===== src/rtl/dmem_arbiter.sv =====
// Two-port round-robin arbiter/sequencer in front of the shared line-wide data memory.
// One transaction at a time: IDLE -> MEM (wait for mem ack) -> LATCH (capture line) -> RESP (ack).
module dmem_arbiter #(
  parameter int unsigned ADDR_W      = 32,
  parameter int unsigned LINE_W      = 256,
  parameter int unsigned TIMEOUT_CYC = 64
) (
  input  logic              clk_i,
  input  logic              rst_i,
  input  logic              p0_req_i,
  input  logic              p0_write_i,
  input  logic [ADDR_W-1:0] p0_addr_i,
  input  logic [LINE_W-1:0] p0_wdata_i,
  output logic              p0_ack_o,
  output logic [LINE_W-1:0] p0_rdata_o,
  input  logic              p1_req_i,
  input  logic              p1_write_i,
  input  logic [ADDR_W-1:0] p1_addr_i,
  input  logic [LINE_W-1:0] p1_wdata_i,
  output logic              p1_ack_o,
  output logic [LINE_W-1:0] p1_rdata_o,
  output logic              mem_enable_o,
  output logic              mem_write_o,
  output logic [ADDR_W-1:0] mem_addr_o,
  output logic [LINE_W-1:0] mem_data_o,
  input  logic              mem_ack_i,
  input  logic [LINE_W-1:0] mem_data_i,
  output logic              busy_o,
  output logic              grant_o,
  output logic              timeout_o
);

  localparam logic [1:0] S_IDLE  = 2'd0;
  localparam logic [1:0] S_MEM   = 2'd1;
  localparam logic [1:0] S_LATCH = 2'd2;
  localparam logic [1:0] S_RESP  = 2'd3;

  localparam logic [7:0] TIMEOUT_LAST = 8'(TIMEOUT_CYC - 1);

  logic [1:0]        state_q,      state_d;
  logic              grant_q,      grant_d;
  logic              is_write_q,   is_write_d;
  logic              mem_enable_q, mem_enable_d;
  logic              mem_write_q,  mem_write_d;
  logic [ADDR_W-1:0] mem_addr_q,   mem_addr_d;
  logic [LINE_W-1:0] mem_data_q,   mem_data_d;
  logic              p0_ack_q,     p0_ack_d;
  logic              p1_ack_q,     p1_ack_d;
  logic [LINE_W-1:0] p0_rdata_q,   p0_rdata_d;
  logic [LINE_W-1:0] p1_rdata_q,   p1_rdata_d;
  logic              timeout_q,    timeout_d;
  logic [7:0]        timer_q,      timer_d;

  logic              pick_p1;
  logic [7:0]        timer_inc;

  // On a tie the port that did not win last time goes next; grant_q resets to 1 so port 0 wins first.
  assign pick_p1   = (p0_req_i && p1_req_i) ? ~grant_q : p1_req_i;
  assign timer_inc = (timer_q == 8'hFF) ? timer_q : timer_q + 8'd1;

  always_comb begin
    // NOTE: every next-state signal is defaulted to its current value first, so no path leaves one
    // unassigned and no latch is inferred.
    state_d      = state_q;
    grant_d      = grant_q;
    is_write_d   = is_write_q;
    mem_enable_d = mem_enable_q;
    mem_write_d  = mem_write_q;
    mem_addr_d   = mem_addr_q;
    mem_data_d   = mem_data_q;
    p0_ack_d     = 1'b0;
    p1_ack_d     = 1'b0;
    p0_rdata_d   = p0_rdata_q;
    p1_rdata_d   = p1_rdata_q;
    timeout_d    = timeout_q;
    timer_d      = timer_q;

    case (state_q)
      S_IDLE: begin
        if (p0_req_i || p1_req_i) begin
          grant_d      = pick_p1;
          is_write_d   = pick_p1 ? p1_write_i : p0_write_i;
          mem_write_d  = pick_p1 ? p1_write_i : p0_write_i;
          mem_addr_d   = pick_p1 ? p1_addr_i  : p0_addr_i;
          mem_data_d   = pick_p1 ? p1_wdata_i : p0_wdata_i;
          mem_enable_d = 1'b1;
          state_d      = S_MEM;
        end
      end
      S_MEM: begin
        if (mem_ack_i) begin
          mem_enable_d = 1'b0;
          mem_write_d  = 1'b0;
          timer_d      = 8'd0;
          state_d      = S_LATCH;
        end else begin
          // A late memory is flagged but never abandoned; the transaction stays open.
          timer_d = timer_inc;
          if (timer_inc == TIMEOUT_LAST) timeout_d = 1'b1;
        end
      end
      S_LATCH: begin
        if (!is_write_q) begin
          if (grant_q) p1_rdata_d = mem_data_i;
          else         p0_rdata_d = mem_data_i;
        end
        p0_ack_d = ~grant_q;
        p1_ack_d = grant_q;
        state_d  = S_RESP;
      end
      S_RESP: begin
        state_d = S_IDLE;
      end
      default: begin
        state_d = S_IDLE;
      end
    endcase
  end

  // NOTE: state registers use non-blocking assignments so every flop samples pre-edge values.
  always_ff @(posedge clk_i) begin
    if (rst_i) begin
      state_q      <= S_IDLE;
      grant_q      <= 1'b1;
      is_write_q   <= 1'b0;
      mem_enable_q <= 1'b0;
      mem_write_q  <= 1'b0;
      mem_addr_q   <= '0;
      mem_data_q   <= '0;
      p0_ack_q     <= 1'b0;
      p1_ack_q     <= 1'b0;
      p0_rdata_q   <= '0;
      p1_rdata_q   <= '0;
      timeout_q    <= 1'b0;
      timer_q      <= 8'd0;
    end else begin
      state_q      <= state_d;
      grant_q      <= grant_d;
      is_write_q   <= is_write_d;
      mem_enable_q <= mem_enable_d;
      mem_write_q  <= mem_write_d;
      mem_addr_q   <= mem_addr_d;
      mem_data_q   <= mem_data_d;
      p0_ack_q     <= p0_ack_d;
      p1_ack_q     <= p1_ack_d;
      p0_rdata_q   <= p0_rdata_d;
      p1_rdata_q   <= p1_rdata_d;
      timeout_q    <= timeout_d;
      timer_q      <= timer_d;
    end
  end

  assign p0_ack_o     = p0_ack_q;
  assign p1_ack_o     = p1_ack_q;
  assign p0_rdata_o   = p0_rdata_q;
  assign p1_rdata_o   = p1_rdata_q;
  assign mem_enable_o = mem_enable_q;
  assign mem_write_o  = mem_write_q;
  assign mem_addr_o   = mem_addr_q;
  assign mem_data_o   = mem_data_q;
  assign busy_o       = (state_q != S_IDLE);
  assign grant_o      = grant_q;
  assign timeout_o    = timeout_q;

endmodule


===== config.mk =====
export PLATFORM = asap7
export DESIGN_NAME = dmem_arbiter
export DESIGN_NICKNAME = d
export VERILOG_FILES = /design/src/rtl/dmem_arbiter.sv
export SDC_FILE = /design/constraint.sdc
export NUM_CORES = 2
export LEC_CHECK = 0
export ABC_CLOCK_PERIOD_IN_PS = 500
export BUFFER_PORTS_ARGS = -buffer_cell BUFx2_ASAP7_75t_R
export CORE_AREA = 1 1 55.1 55.3
export CORNER = WC
export CTS_CLUSTER_SIZE = 20
export DETAILED_ROUTE_END_ITERATION = 10
export DIE_AREA = 0 0 56.1 56.3
export MAX_ROUTING_LAYER = M5
export PLACE_DENSITY = 0.38
export SLEW_MARGIN = 10
export SYNTH_ARGS = -nofsm -noshare
export SYNTH_HDL_FRONTEND = slang
export SYNTH_SLANG_ARGS = --single-unit

===== constraint.sdc =====
# times in ps, capacitances in fF
create_clock -name clk_i -period 500 [get_ports clk_i]
set_clock_uncertainty 5 [all_clocks]
set_input_delay 25 -clock clk_i [delete_from_list [all_inputs] [get_ports clk_i]]
set_output_delay 25 -clock clk_i [all_outputs]
set_load 2 [all_outputs]

==> results.yml <==
run_status:
  status: "finished with violations"
  violations: "setup timing"
clocking:
  cts_tree: "built"
  htree_levels: 2
  clock_path_buffers: 3
  clkSinkCount: 817
  clk_pin_slew_ps: 21
  cts_root_buffer: "BUFx16f"
  numCtsBuffers: 53
  insertion_delay_ps: 133
grt:
  first_global_vias: 48136
  grt_max_degree: 90
  grt_usage_pct: 12.6
  grt_first_pass_wirelength_um: 35700
  grt_overflow: 0
synthesis:
  ys_seq_area_share_pct: 40.6
  ys_seq_elements: 817
  synthCells: 5072
  synth_cell_types: 29
  ys_warn_count: 1
  syn_nets: 5911
  syn_area_um2: 587
  synth_area_per_cell_um2: 0.116
sta:
  clock.fmax_ghz: 2.00
  worst_pin_slew_ps: 273
  fin_crit_sh_pct: 100
  setup_viol: 1
  final.setup.tns_ps: -0.811
  hold_viol: 0
  setup_slack_ps: -0.811
  hold_slack_ps: 7.37
  slew_violations: 0
  rsz0062_at_grt: "true"
  slew_headroom_pct: 14.8
  period_needed_ps: 501
floorplan:
  io_pins: 1646
  core_area_um2: 2920
  fp.dieW_um: 56.1
  num_rows: 200
  start_util_pct: 20.1
  dieArea_um2: 3160
  die_h_um: 56.3
worst_setup_path:
  startpoint_type: "flip-flop"
  r2r_slack_ps: -0.8
  arrival_ps: 617
  cp-startpoint: "grant_o$_SDFFE_PP1P_"
  reg2reg_from: "grant_o$_SDFFE_PP1P_"
  cp-endpoint: "mem_data_o[127]$_SDFFE_PP0P_"
  cp.required_ps: 616
  worstRegToRegCells: 7
  crit_fanout: 21
  end_kind: "flip-flop"
  path_class: "reg2reg"
  r2r-end: "mem_data_o[127]$_SDFFE_PP0P_"
placed_design:
  dp_hpwl_um: 21000
  io_buffers: 1645
  gp_congestion: 0.693
power_and_ir_drop:
  p_leak_nw: 11700
  power_density_nw_per_um2: 5370
  ir_worst_vdd_uv: 4840
route:
  first_pass_iters: 5
  wl_um: 27000
  final_antenna_net_count: 0
  via_per_inst: 6.63
  drc_errors: 0
  routedWlPerCell_um: 3.25
  drtIter0Drc: 894
  vias: 55144
hold_path:
  min_path_type: "in2reg"
cells_and_area:
  area_delta_synth_final_pct: 40.0
  fin_nets: 8522
  drive_gt1_share_pct: 67.8
  antenna_cells: 0
run:
  drv_cap: 0
cells in the mapped netlist:
library cell  count  area share, %
INVx1           817            6.1
BUFx4f           14           0.28
BUFx12f           1          0.045
AO21x1          520            7.7
AO221x1           6           0.15
AOI211x1          1          0.030
OR4x1             3          0.052
NAND2x2           2          0.050
BUFx3           277            4.1
OA21x2            3          0.052
INVx3             1          0.012
XNOR2x2           1          0.027
NOR2x1            7           0.10
AND4x1            1          0.017
OR3x1           296            4.4
BUFx6f            6           0.15
OAI22x1           1          0.025
NAND2x1           6          0.089
OR5x1             2          0.040
INVx2             2          0.020
AOI21x1           3          0.060
BUFx2           892             11
OA211x2         801             16
AND3x1            3          0.045
OR2x2             4          0.060
AND2x2          580            8.6
NOR2x2            1          0.025
OAI21x1           4          0.079
DFFHQNx1        817             41
how the worst min path moves through the flow:
stage | from | endpoint | slack [ps] | cells past startpoint
after global routing | p1_wdata_i[174] | mem_data_o[174]$_SDFFE_PP0P_ | -1 | 5
final | p1_addr_i[14] | mem_addr_o[14]$_SDFFE_PP0P_ | 7 | 4
after global placement | timeout_o$_SDFFE_PP0P_ | timeout_o$_SDFFE_PP0P_ | 73 | 1
after CTS | p0_wdata_i[254] | mem_data_o[254]$_SDFFE_PP0P_ | -51 | 4
after detailed placement | timeout_o$_SDFFE_PP0P_ | timeout_o$_SDFFE_PP0P_ | 73 | 1
after floorplan | rst_i | p1_ack_o$_SDFF_PP0_ | 32 | 2
critical path, cell delays in order (launching register included):
cell	delay [ps]
DFFHQNx3	121
OA21x2	74
BUFx2	45
BUFx6f	39
BUFx12f	41
AND2x2	36
OR3x1	53
OA211x2	59
report_power, final:
group          switching [mW]  internal [mW]  leakage, nW
clock                   0.605          0.936          606
combinational           0.539          0.605         8900
sequential             0.0282           1.69         2170
stage by stage:
stage	worst slack (ps)	area [um2]	power, mW	instances	utilization (%)
after floorplan	74.7	587	2.47	5072	-
after global placement	2.57	651	2.71	6301	22.3
after detailed placement	0.0953	651	2.71	6301	22.3
after CTS	4.36	773	4.36	7678	26.5
after global routing	-11.4	822	4.55	8322	28.2
final	-0.811	822	4.41	8322	28.2
routing by layer:
metal | global-route usage (%) | wire, um | vias up
M7 | - | 0 | -
M2 | 18.7 | 9340 | 29654
M5 | 3.55 | 1690 | 0
M1 | - | - | 20930
M4 | 6.26 | 3510 | 991
M6 | - | 0 | 0
M3 | 19.1 | 12500 | 3569
sequential cells by signal, summed over array words and instances (netlist names):
register / flops
grant_o: 1
is_write_q: 1
mem_addr_o: 32
mem_data_o: 256
mem_enable_o: 1
mem_write_o: 1
p0_ack_o: 1
p0_rdata_o: 256
p1_ack_o: 1
p1_rdata_o: 256
state_q: 2
timeout_o: 1
timer_q: 8
cell families (layout without fill, tap and decap cells):
family                 count (synthesis)  after routing  share of synthesized area (%)
buffers and inverters               2010           4658                           21.8
AO/OA/AOI/OAI                       1339           1339                           24.1
AND/OR/NAND/NOR                      905            905                           13.5
flip-flops                           817            817                           40.6
XOR/XNOR                               1              1                         0.0273
final cells by class:
class,count,area [um2]
repair buffers,3746,281
well taps,602,17.6
clock inverters,15,1.57
clock buffers,77,26.4
inverters,820,36.1
flip-flops and latches,817,238
fillers,14082,2100
multi-input cells,2245,221
layout by cell type, fill, tap and decap left out, types with 7 or more instances in the layout:
cell | synthesis | routed
BUFx10 | 0 | 8
OA211x2 | 801 | 801
BUFx6f | 6 | 49
INVx1 | 817 | 815
BUFx24 | 0 | 51
BUFx12f | 1 | 11
BUFx4f | 14 | 15
DFFHQNx1 | 817 | 816
BUFx2 | 892 | 3637
NOR2x1 | 7 | 7
INVx3 | 1 | 10
BUFx3 | 277 | 29
AND2x2 | 580 | 577
OR3x1 | 296 | 295
AO21x1 | 520 | 520
BUFx5 | 0 | 13
timing repair:
item	CTS	global route
resized for setup	8	56
hold buffers	1282	637
setup endpoints to repair	148	356
setup buffers	3	5
hold endpoints to repair	815	278
cloned	0	2
pin swaps	0	8
Note: power is estimated with default switching activity, not from simulation.
